==> src/rtl/mux_arb_pkg.sv <==
// Shared types for the round-robin mux arbiter: FSM states, requester IDs
// and the {valid, id} tag carried alongside each beat through the mux.
package mux_arb_pkg;

  typedef enum logic [1:0] {
    IDLE    = 2'd0,
    SERVE_A = 2'd1,
    SERVE_B = 2'd2
  } arb_state_t;

  localparam logic ID_A = 1'b0;
  localparam logic ID_B = 1'b1;

  typedef struct packed {
    logic vld;
    logic id;
  } arb_tag_t;

  // Serving state that corresponds to a requester ID.
  function automatic arb_state_t serve_state(input logic id);
    return (id == ID_B) ? SERVE_B : SERVE_A;
  endfunction

endpackage

==> src/rtl/mux_arb_tag_pipe.sv <==
// Fixed-depth shift register of arb_tag_t. It runs in lock-step with the
// external registered mux, so the tag leaving the last stage describes the
// word currently on the mux output. It never stalls; a synchronous reset
// drops every in-flight tag.
module mux_arb_tag_pipe
  import mux_arb_pkg::*;
#(
  parameter int DEPTH = 2
) (
  input  logic     i_clk,
  input  logic     i_srst,
  input  arb_tag_t i_tag,
  output arb_tag_t o_tag
);

  arb_tag_t [DEPTH-1:0] r_stage;
  arb_tag_t [DEPTH-1:0] w_stage_d;

  // Stage 0 loads the new tag; each later stage takes its predecessor.
  assign w_stage_d[0] = i_tag;

  generate
    for (genvar gi = 1; gi < DEPTH; gi++) begin : g_link
      assign w_stage_d[gi] = r_stage[gi-1];
    end
  endgenerate

  // Advance the whole pipe every cycle; reset clears all stages.
  always_ff @(posedge i_clk) begin
    if (i_srst) begin
      r_stage <= '0;
    end else begin
      r_stage <= w_stage_d;
    end
  end

  assign o_tag = r_stage[DEPTH-1];

endmodule

==> src/rtl/mux_arbiter.sv <==
// Round-robin arbiter in front of a registered 2:1 mux datapath.
// Two requesters (A, B) hand over beats with valid/ready. At most one beat is
// accepted per cycle and steered through the mux. A tag pipe matching the mux
// latency returns each mux output with a valid flag and the requester ID.
// Optional feature: define MUX_ARB_STATS_EN to add saturating per-requester
// accepted-beat counters on o_cnt_a / o_cnt_b.
module mux_arbiter
  import mux_arb_pkg::*;
#(
  parameter int DW          = 32,
  parameter int MAX_BURST   = 4,
  parameter int MUX_LATENCY = 2
) (
  input  logic          i_clk,
  input  logic          i_reset,
  input  logic          i_a_valid,
  input  logic [DW-1:0] i_a_data,
  output logic          o_a_ready,
  input  logic          i_b_valid,
  input  logic [DW-1:0] i_b_data,
  output logic          o_b_ready,
  output logic [DW-1:0] o_mux_a,
  output logic [DW-1:0] o_mux_b,
  output logic          o_mux_sel,
  output logic          o_mux_in_val,
  input  logic [DW-1:0] i_mux_out,
  output logic          o_out_valid,
  output logic          o_out_id,
  output logic [DW-1:0] o_out_data
`ifdef MUX_ARB_STATS_EN
  ,
  output logic [15:0]   o_cnt_a,
  output logic [15:0]   o_cnt_b
`endif
);

  // Burst counter must hold 0..MAX_BURST-1 and still work for MAX_BURST=1.
  localparam int CW = $clog2(MAX_BURST) + 1;
  localparam logic [CW-1:0] BURST_LAST = CW'(MAX_BURST - 1);

  arb_state_t    r_state;
  logic          r_last;
  logic [CW-1:0] r_burst_cnt;

  logic     w_serving;
  logic     w_cur_id;
  logic     w_cur_valid;
  logic     w_oth_valid;
  logic     w_acc;
  logic     w_burst_end;
  arb_tag_t w_tag_in;
  arb_tag_t w_tag_out;

  // Readies are pure decodes of the state register, never of the valids.
  assign o_a_ready = (r_state == SERVE_A);
  assign o_b_ready = (r_state == SERVE_B);

  // View of the requester being served and of the one waiting.
  assign w_serving   = (r_state == SERVE_A) || (r_state == SERVE_B);
  assign w_cur_id    = (r_state == SERVE_B) ? ID_B : ID_A;
  assign w_cur_valid = (r_state == SERVE_B) ? i_b_valid : i_a_valid;
  assign w_oth_valid = (r_state == SERVE_B) ? i_a_valid : i_b_valid;

  assign w_acc       = w_serving && w_cur_valid;
  assign w_burst_end = (r_burst_cnt == BURST_LAST);

  // Round-robin grant FSM with burst limiting and bubble-free handover.
  always_ff @(posedge i_clk) begin
    if (i_reset) begin
      r_state     <= IDLE;
      r_last      <= ID_B;          // so A wins the first tie
      r_burst_cnt <= '0;
    end else begin
      case (r_state)
        IDLE: begin
          r_burst_cnt <= '0;
          if (i_a_valid && i_b_valid) begin
            r_state <= serve_state(!r_last);
          end else if (i_a_valid) begin
            r_state <= SERVE_A;
          end else if (i_b_valid) begin
            r_state <= SERVE_B;
          end
        end
        SERVE_A, SERVE_B: begin
          if (w_cur_valid) begin
            if (w_burst_end) begin
              // Burst full: hand over if the other side waits, else restart.
              r_burst_cnt <= '0;
              if (w_oth_valid) begin
                r_state <= serve_state(!w_cur_id);
                r_last  <= w_cur_id;
              end
            end else begin
              r_burst_cnt <= r_burst_cnt + 1'b1;
            end
          end else begin
            // Current requester went quiet: switch directly or fall to idle.
            r_burst_cnt <= '0;
            r_last      <= w_cur_id;
            r_state     <= w_oth_valid ? serve_state(!w_cur_id) : IDLE;
          end
        end
        default: begin
          r_state     <= IDLE;
          r_burst_cnt <= '0;
        end
      endcase
    end
  end

  // Both data paths go straight to the mux; select follows the grant.
  assign o_mux_a      = i_a_data;
  assign o_mux_b      = i_b_data;
  assign o_mux_sel    = (r_state == SERVE_B);
  assign o_mux_in_val = w_acc;

  assign w_tag_in.vld = w_acc;
  assign w_tag_in.id  = w_cur_id;

  mux_arb_tag_pipe #(
    .DEPTH (MUX_LATENCY)
  ) u_tag_pipe (
    .i_clk  (i_clk),
    .i_srst (i_reset),
    .i_tag  (w_tag_in),
    .o_tag  (w_tag_out)
  );

  assign o_out_valid = w_tag_out.vld;
  assign o_out_id    = w_tag_out.id;
  assign o_out_data  = i_mux_out;

`ifdef MUX_ARB_STATS_EN
  logic [15:0] r_cnt_a;
  logic [15:0] r_cnt_b;

  // Saturating accepted-beat counters, one per requester.
  always_ff @(posedge i_clk) begin
    if (i_reset) begin
      r_cnt_a <= '0;
      r_cnt_b <= '0;
    end else if (w_acc) begin
      if (w_cur_id == ID_A) begin
        if (r_cnt_a != 16'hFFFF) r_cnt_a <= r_cnt_a + 16'd1;
      end else begin
        if (r_cnt_b != 16'hFFFF) r_cnt_b <= r_cnt_b + 16'd1;
      end
    end
  end

  assign o_cnt_a = r_cnt_a;
  assign o_cnt_b = r_cnt_b;
`endif

endmodule

==> config.mk <==
export PLATFORM = asap7
export DESIGN_NAME = mux_arbiter
export DESIGN_NICKNAME = d
export VERILOG_FILES = /design/src/rtl/mux_arb_pkg.sv /design/src/rtl/mux_arb_tag_pipe.sv /design/src/rtl/mux_arbiter.sv
export SDC_FILE = /design/constraint.sdc
export NUM_CORES = 1
export LEC_CHECK = 0
export BUFFER_PORTS_ARGS = -buffer_cell BUFx3_ASAP7_75t_R
export CAP_MARGIN = 20
export CORE_ASPECT_RATIO = 1.5
export CORE_UTILIZATION = 28
export CORNER = BC
export DETAILED_ROUTE_END_ITERATION = 7
export PLACE_DENSITY = 0.78
export SYNTH_ARGS = -nofsm -noshare
export SYNTH_HDL_FRONTEND = slang
export SYNTH_SLANG_ARGS = --single-unit
==> constraint.sdc <==
# times in ps, capacitances in fF
create_clock -name i_clk -period 175 [get_ports i_clk]
set_input_delay 43.75 -clock i_clk [delete_from_list [all_inputs] [get_ports i_clk]]
set_output_delay 43.75 -clock i_clk [all_outputs]
set_load 1 [all_outputs]
## After elaboration in Yosys (flattened, before gate mapping)

Index checks and enable logic that the tools add are counted.
W data, S select, Z words.

- Bits in registers: 10
- Input bits: 100
- Word-level logic and storage cells: 42
- Output and inout port bits: 102

- Equal/unequal tests: 8
- Mux-type cells: 16
- Add/subtract/negate cells: 1
- Bitwise logic cells: 2
- Reduce and logical (&&, ||, !) cells: 8

Operators with widths:

| cell | count |
|---|---|
| $mux W2 | 9 |
| $mux W1 | 6 |
| $ne A3 B3 Y1 const B | 2 |
| $reduce_and A3 Y1 | 2 |
| $ne A2 B1 Y1 const B | 2 |
| $ne A4 B4 Y1 const B | 1 |
| $pmux W2 S2 | 1 |
| $reduce_or A4 Y1 | 1 |
| $add A3 B1 Y3 const B | 1 |
| $eq A3 B2 Y1 const B | 1 |
| $eq A2 B1 Y1 const B | 1 |
| $eq A2 B2 Y1 const B | 1 |
| $logic_and A1 B1 Y1 | 2 |
| $logic_not A2 Y1 | 1 |
| $not A1 Y1 | 2 |
| $reduce_or A2 Y1 | 1 |
| $logic_or A1 B1 Y1 | 1 |

## Depth between registers and ports, before layout

Gate-level depths: netlist (run 1).

- Depth in word-level cells: 7
- Gate-level depth with buffers: 5
- Depth with buffers taken out: 4

## By module

Synthesis (run 1) repeated with hierarchy kept, for this count alone.

- Cells, all modules: 153
- Area total of the unflattened synthesis: 14.084 sq um

By module, submodules not included:

| module | seq. area each (sq um) | cells each | times used | area each (sq um) |
|---|---|---|---|---|
| mux_arbiter | 1.750 | 140 | 1 | 12.160 |
| mux_arb_tag_pipe | 1.166 | 13 | 1 | 1.925 |

## Least setup slack after synthesis (run 1)

OpenSTA, ideal clock, no wires.

- Kind: register to output
- From: register r_state[1]
- To: output port o_mux_in_val
- Required time: 131.2 ps
- Arrival time: 97.2 ps
- Slack: 34.1 ps
- Buffers on the path: 0
- Stages on the path, launching flop included: 4
- Path through: DFFHQNx1 INVx2 AND3x2 OR2x4

- Cells in the longest elaborated chain, start to end: 3
- Elaborated cells between the ends (all ways): 5

RTL lines:

| item | RTL line | source |
|---|---|---|
| from (decl) | mux_arbiter.sv:41 | `arb_state_t r_state;` |
| from (signal assigned) | mux_arbiter.sv:78 | `r_state <= serve_state(!r_last);` |
| from (signal assigned) | mux_arbiter.sv:91 | `r_state <= serve_state(!w_cur_id);` |
| from (signal assigned) | mux_arbiter.sv:101 | `r_state <= w_oth_valid ? serve_state(!w_cur_id) : IDLE;` |
| $eq A2 B2 Y1 or $eq A2 B1 Y1 (tied branches) | mux_arbiter.sv:59, mux_arbiter.sv:61 |  |
| $mux W1 or $logic_or A1 B1 Y1 (tied branches) | mux_arbiter.sv:61, mux_arbiter.sv:59 |  |
| $logic_and A1 B1 Y1 (*) | mux_arbiter.sv:64 | `assign w_acc = w_serving && w_cur_valid;` |
| to (decl) | mux_arbiter.sv:25 | `output logic o_mux_in_val,` |

Mark *: on every way between the ends. The rest lies on a longest branch, timed or not.

## Worst setup path in the final report (run 1)

Same ends and word-level chain as after synthesis.

==> metrics.md, run 1 <==
| Metric | Value |
|---|---|
| Flip-flop and latch count after synthesis | 10 |
| Max clock buf depth | 2 |
| Syn-to-layout area delta | -25.0% |
| Clk slew on worst S/H paths | 13 ps |
| Post-synthesis sequential area ratio | 0.211 |
| HPWL after DPL | 153 um |
| Syn avg cell area | 0.0935 um^2 |
| M3 Use GR | 0.0425 |
| DP Area | 9.21 um^2 |
| GR Layer Usage M2 | 0.0398 |
| H-tree depth | 1 |
| Most frequent cell after synthesis | BUFx2 |
| Pre-CTS WS | 16.0 ps |
| Max Freq | 5.52 GHz |
| Largest cells by area after synthesis | BUFx2 51%, DFFHQNx1 21%, AND2x2 3.8%, OA21x2 3.0%, OA211x2 2.5% |
| Die height | 10.6 um |
| Final core utilization | 0.219 |
| Max-Cap Viols | 0 |
| Syn Nets | 248 |
| Area leader, netlist | BUFx2 |
| Crit path DAT | 138 ps |
| Worst-Skew Late Latency | 29 ps |
| Final worst path period share | 1.04 |
| RSZ-0062 raised after global routing | true |
| Final Skew | 1.29 ps |
| Distinct cells, synth | 20 |
| Crit path max fanout | 4 |
| Lkg Pwr | 6.16 nW |
| Die width | 7.74 um |
| Clock Sinks | 10 |
| Via count | 652 |
| FP Rows | 31 |
| Hold Fails Final Rpt | 0 |
| Outcome | finished with violations |
| CP required | 131 ps |
| Gp weighted congestion | 0.480 |
| Crit path time final | 181 ps |
| CTS tree | built |
| Post-synth top cells | 97 x BUFx2, 10 x DFFHQNx1, 7 x INVx1 |
| WL per Instance | 1.59 um |
| Share of layout cells above drive strength 1 | 0.582 |
| PortBufs | 9 |
| Root buffer cell | BUFx2 |
| Violated checks | setup timing |
| GR Util M4 | 0.0168 |
| Setup-failing EPs final | 4 |
| Setup ws final | -6.29 ps |
| Top-level port count | 202 |
| DRC viols | 0 |
| Synthesized area | 13.8 um^2 |
| Grt peak-use layer | M5 |
| Worst slew margin | 0.869 |
| Main synth FF type | DFFHQNx1 |
| GRT Resource Usage Total | 0.0303 |
| Asr flop ratio synth | 0 |
| DR iter-0 viols | 10 |
| Die area | 82.1 um^2 |
| First-pass GRT wire length | 298 um |
| Setup TNS | -12.0 ps |
| GR Overflow Total | 0 |
| Critical path launch point type | flip-flop |
| Hold Buf Count CTS | 0 |
| Final instance area | 10.4 um^2 |
| Pwr Density | 17800 mW/mm^2 |
| N_diodes | 0 |
| TritonRoute pass-1 iters | 3 |
| Synth warnings | 1 |
| Worst setup EP type | primary output |
| Layout Nets | 169 |
| Worst Max-Slew Pin Slew | 42.0 ps |
| Top cell type's share of synthesized area | 0.511 |
| Drt via density | 5.05 |
| DRT Wirelength | 205 um |
| Initial Util | 0.292 |
| Final Slew Violations | 0 |
| Max IR drop VDD | 5.26 mV |
| Vias in the first global route | 628 |
| CTS buffer count | 3 |
| Kind of critical path | reg -> out |
| Largest net degree at the start of global routing | 8 |
| Class of the worst hold path | in -> reg |
| Post-route antenna net violation count | 0 |
| Gate Count Post-Synth | 148 |
| Core area | 47.5 um^2 |
[timing repair]
| action | CTS | global route |
|---|---|---|
| setup buffers | 4 | 2 |
| gates resized for setup | 5 | 3 |
| setup endpoints to repair | 1 | 4 |
| pin swaps | 1 | 0 |
[worst paths after layout]
path | slack (ps) | start | cells past startpoint | end
min reg2reg | 33 | u_tag_pipe.r_stage[1]$_SDFF_PP0_ | 1 | u_tag_pipe.o_tag[1]$_SDFF_PP0_
max | -6 | r_state[1]$_SDFFE_PP0P_ | 4 | o_mux_in_val
min | 23 | i_reset | 2 | u_tag_pipe.o_tag[1]$_SDFF_PP0_
max reg2reg | 35 | r_state[0]$_SDFFE_PP0P_ | 5 | r_burst_cnt[2]$_SDFF_PP0_
[sequential cells by signal, indices dropped and copies added, names as in the netlist]
signal / flops
r_burst_cnt: 3
r_last: 1
r_state: 2
u_tag_pipe.o_tag: 2
u_tag_pipe.r_stage: 2
[routing by layer]
layer  routed length, um  vias up
M6                     2        0
M5                    58       14
M4                    30      162
M1                     -      203
M2                    46      223
M3                    66       50
M7                     0        -
[worst max-delay path, cell delays in order, from the launching register on]
cell	delay [ps]
DFFHQNx1	49
INVx2	9
AND3x4	20
OR2x6	18
BUFx6f	11
[cell type report]
class                           count  area [um^2]
Fill cell                         227         37.1
Multi-Input combinational cell     31         3.66
Sequential cell                    10         2.93
Tap cell                           62         1.81
Timing Repair Buffer               14         1.34
Inverter                            9        0.423
Clock buffer                        3        0.219
[per-stage QoR]
step | power (mW) | hold slack (ps) | cells
after floorplan | 0.171 | 32.4 | 148
after global placement | 0.126 | 32.7 | 121
after detailed placement | 0.126 | 32.9 | 121
after CTS | 0.182 | 22.8 | 128
after global routing | 0.190 | 22.3 | 129
final | 0.184 | 22.6 | 129
[layout by cell type, fill, tap and decap left out]
master    netlist  final
AND3x4          0      2
XOR2x2          1      1
OR4x1           1      1
BUFx3           0     12
AND2x4          0      2
AND4x1          1      1
BUFx2          97      3
OA211x2         3      3
INVx2           2      2
OR2x6           0      1
AO221x1         1      1
NOR2x1          3      3
BUFx6f          1      2
OA21x2          4      4
AND3x1          2      2
INVx1           7      7
NAND2x2         1      1
OAI21x1         3      3
DFFHQNx1       10      9
AO33x2          1      1
AND2x2          6      4
NAND2x1         1      1
DFFHQNx2        0      1
[power by group]
part	internal (mW)	switching (mW)	leakage (nW)
Combinational	0.0235	0.0146	4.39
Sequential	0.0916	0.00399	1.64
Clock	0.0231	0.0275	0.130
[cells by family after synthesis]
family / Yosys count / synth area share
AO/OA/AOI/OAI: 12 / 0.101
XOR/XNOR: 1 / 0.0116
buffers and inverters: 107 / 0.552
flip-flops: 10 / 0.211
AND/OR/NAND/NOR: 18 / 0.124
Power figures use the tool's default switching activity.
==> run 2: changes to the inputs <==
--- a/config.mk
+++ b/config.mk
@@ -8,8 +8,10 @@
 export BUFFER_PORTS_ARGS = -buffer_cell BUFx3_ASAP7_75t_R
 export CAP_MARGIN = 20
 export CORE_ASPECT_RATIO = 1.5
+export CORE_MARGIN = 1
 export CORE_UTILIZATION = 28
 export CORNER = BC
+export CTS_BUF_LIST = BUFx16f_ASAP7_75t_R
 export DETAILED_ROUTE_END_ITERATION = 7
 export PLACE_DENSITY = 0.78
 export SYNTH_ARGS = -nofsm -noshare
==> run 2 against run 1 <==
Compared with the run above:
- cell area increased by 5.1%
- first-iteration DRC count increased by 10%
- the flow still finishes with violations (setup timing)
- highest routed layer unchanged
- critical path type unchanged
- global-route usage about the same
- critical endpoint unchanged
- core utilization increased by 1.1 points
- largest power group is now clock
==> metrics.md, run 2 (synthesized netlist as in run 1, its figures left out) <==
| Metric | Value |
|---|---|
| WL per Instance | 1.60 um (was 1.59 um) |
| Post-route antenna net violation count | 0 (unchanged) |
| Commonest non-fill, non-tap cell in the layout | BUFx3 (unchanged) |
| Total power | 330 uW (was 184 uW) |
| Kind of critical path | reg -> out (unchanged) |
| Psw | 59.3 uW (was 46.1 uW) |
| Die width | 7.74 um (unchanged) |
| Critical path launch point type | flip-flop (unchanged) |
| Placed cell count | 121 (unchanged) |
| Outcome | finished with violations (unchanged) |
| Gp weighted congestion | 0.480 (unchanged) |
| Final Skew | 0.663 ps (was 1.29 ps) |
| Combinational power share | 0.109 (was 0.207) |
| CP required | 131 ps (about the same) |
| GRT Resource Usage Total | 0.0300 (was 0.0303) |
| Register share of total power | 0.293 (was 0.519) |
| Layout Nets | 169 (unchanged) |
| DP Area | 9.21 um^2 (unchanged) |
| GR Overflow Total | 0 (unchanged) |
| Via count | 660 (was 652) |
| Class of the worst hold path | in -> reg (unchanged) |
| Net Sw Frac | 0.180 (was 0.250) |
| # fillers | 223 (was 227) |
| Setup ws final | -0.826 ps (was -6.29 ps) |
| Final instance area | 10.9 um^2 (was 10.4 um^2) |
| CTS buffer count | 3 (unchanged) |
| Core area | 47.5 um^2 (unchanged) |
| Clk slew on worst S/H paths | 6 ps (was 13 ps) |
| DRT Wirelength | 206 um (was 205 um) |
| Crit-path cells | INVx2 > AND3x2 > OR2x6 > BUFx6f (was INVx2 > AND3x4 > OR2x6 > BUFx6f) |
| CTS tree | built (unchanged) |
| Commonest non-fill, non-tap cells in the layout | 13 x BUFx3, 9 x DFFHQNx1, 7 x INVx1 (was 12 x BUFx3, 9 x DFFHQNx1, 7 x INVx1) |
| Worst-Skew Late Latency | 27 ps (was 29 ps) |
| Power Internal | 271 uW (was 138 uW) |
| Root buffer cell | BUFx16f (was BUFx2) |
| Pwr Density | 30200 mW/mm^2 (was 17800 mW/mm^2) |
| Max IR drop VDD | 10.4 mV (was 5.26 mV) |
| Final Slew Violations | 0 (unchanged) |
| Final worst path period share | 1.00 (was 1.04) |
| Largest Register | r_burst_cnt (unchanged) |
| Die height | 10.6 um (unchanged) |
| Drt via density | 5.12 (was 5.05) |
| Worst path bufs/invs | 2 (unchanged) |
| Non-Filler Instances | 129 (unchanged) |
| DRC viols | 0 (unchanged) |
| Max clock buf depth | 2 (unchanged) |
| Max FFs per register | 3 (unchanged) |
| Largest net degree at the start of global routing | 8 (unchanged) |
| DR iter-0 viols | 11 (was 10) |
| Final core utilization | 0.230 (was 0.219) |
| Crit path max fanout | 4 (unchanged) |
| Worst stage delay on the critical path | 45 ps (was 49 ps) |
| Crit path DAT | 132 ps (was 138 ps) |
| Clock Sinks | 10 (unchanged) |
| Violated checks | setup timing (unchanged) |
| Vias in the first global route | 617 (was 628) |
| H-tree depth | 1 (unchanged) |
| Max Freq | 5.69 GHz (was 5.52 GHz) |
| Top-level port count | 202 (unchanged) |
| Die area | 82.1 um^2 (unchanged) |
| Hold Buf Count CTS | 0 (unchanged) |
| Share of layout cells above drive strength 1 | 0.582 (unchanged) |
| Clock share of power | 0.598 (was 0.275) |
| Syn-to-layout area delta | -21.2% (was -25.0%) |
| FP Rows | 31 (unchanged) |
| Crit-path slowest cell | DFFHQNx1 (unchanged) |
| Pre-CTS WS | 16.0 ps (unchanged) |
| Hold Fails Final Rpt | 0 (unchanged) |
| Setup-failing EPs final | 1 (was 4) |
| N_diodes | 0 (unchanged) |
| HPWL after DPL | 153 um (unchanged) |
| RSZ-0062 raised after global routing | true (unchanged) |
| First-pass GRT wire length | 297 um (was 298 um) |
| Lkg Pwr | 6.76 nW (was 6.16 nW) |
| Hold_ws | 26.6 ps (was 22.6 ps) |
| Worst Max-Slew Pin Slew | 41.8 ps (was 42.0 ps) |
| Setup TNS | -0.826 ps (was -12.0 ps) |
| Crit path time final | 176 ps (was 181 ps) |
| PortBufs | 9 (unchanged) |
| Worst setup EP type | primary output (unchanged) |
| Initial Util | 0.292 (unchanged) |
| Max-Cap Viols | 0 (unchanged) |
| Worst slew margin | 0.869 (about the same) |
| TritonRoute pass-1 iters | 2 (was 3) |
| CP top delay family | flip-flops (unchanged) |
==> run 2: cell count changes in the layout (fill, tap and decap cells not counted) <==
| cell | previous run | this run |
|---|---|---|
| AND2x2 | 4 | 5 |
| AND2x4 | 2 | 1 |
| AND3x2 | 0 | 1 |
| AND3x4 | 2 | 1 |
| BUFx16f | 0 | 3 |
| BUFx2 | 3 | 0 |
| BUFx3 | 12 | 13 |
| BUFx6f | 2 | 1 |
==> run 2: metal layers <==
metal	wire length (um)	GRT usage
M6	2	0.00735
M7	0	0
M2	47	0.0408
M3	67	0.0418
M5	57	0.0506
M4	31	0.0168
==> run 2: final cells by class <==
cell class | count | area [um^2] | share of cell area
inverters | 9 | 0.423 | 0.0388
multi-input cells | 31 | 3.50 | 0.321
flip-flops and latches | 10 | 2.93 | 0.269
well taps | 62 | 1.81 | 0.166
repair buffers | 14 | 1.28 | 0.118
clock buffers | 3 | 0.962 | 0.0882
==> run 2: repair_timing <==
item,4_1_cts,5_1_grt
setup endpoints to repair,1,4
setup buffers,4,1
pin swaps,1,0
gates cloned,0,0
gates resized for setup,4,1
==> run 2: final timing paths <==
path / cells after the start / slack, ps / from / endpoint
worst min register to register: 1 / 33 / u_tag_pipe.r_stage[1]$_SDFF_PP0_ / u_tag_pipe.o_tag[1]$_SDFF_PP0_
worst min-delay path: 2 / 27 / i_reset / u_tag_pipe.o_tag[1]$_SDFF_PP0_
worst max register to register: 5 / 36 / r_state[0]$_SDFFE_PP0P_ / r_burst_cnt[2]$_SDFF_PP0_
worst max-delay path: 4 / -0.8 / r_state[1]$_SDFFE_PP0P_ / o_mux_in_val
==> run 2: power groups by stage <==
stage | combinational [mW] | sequential (mW) | clock [mW]
global placement | 0.0283 | 0.0979 | 0
CTS | 0.0342 | 0.0967 | 0.199
detailed placement | 0.0284 | 0.0979 | 0
global route | 0.0378 | 0.0966 | 0.204
floorplan | 0.0736 | 0.0975 | 0
finish | 0.0361 | 0.0965 | 0.197
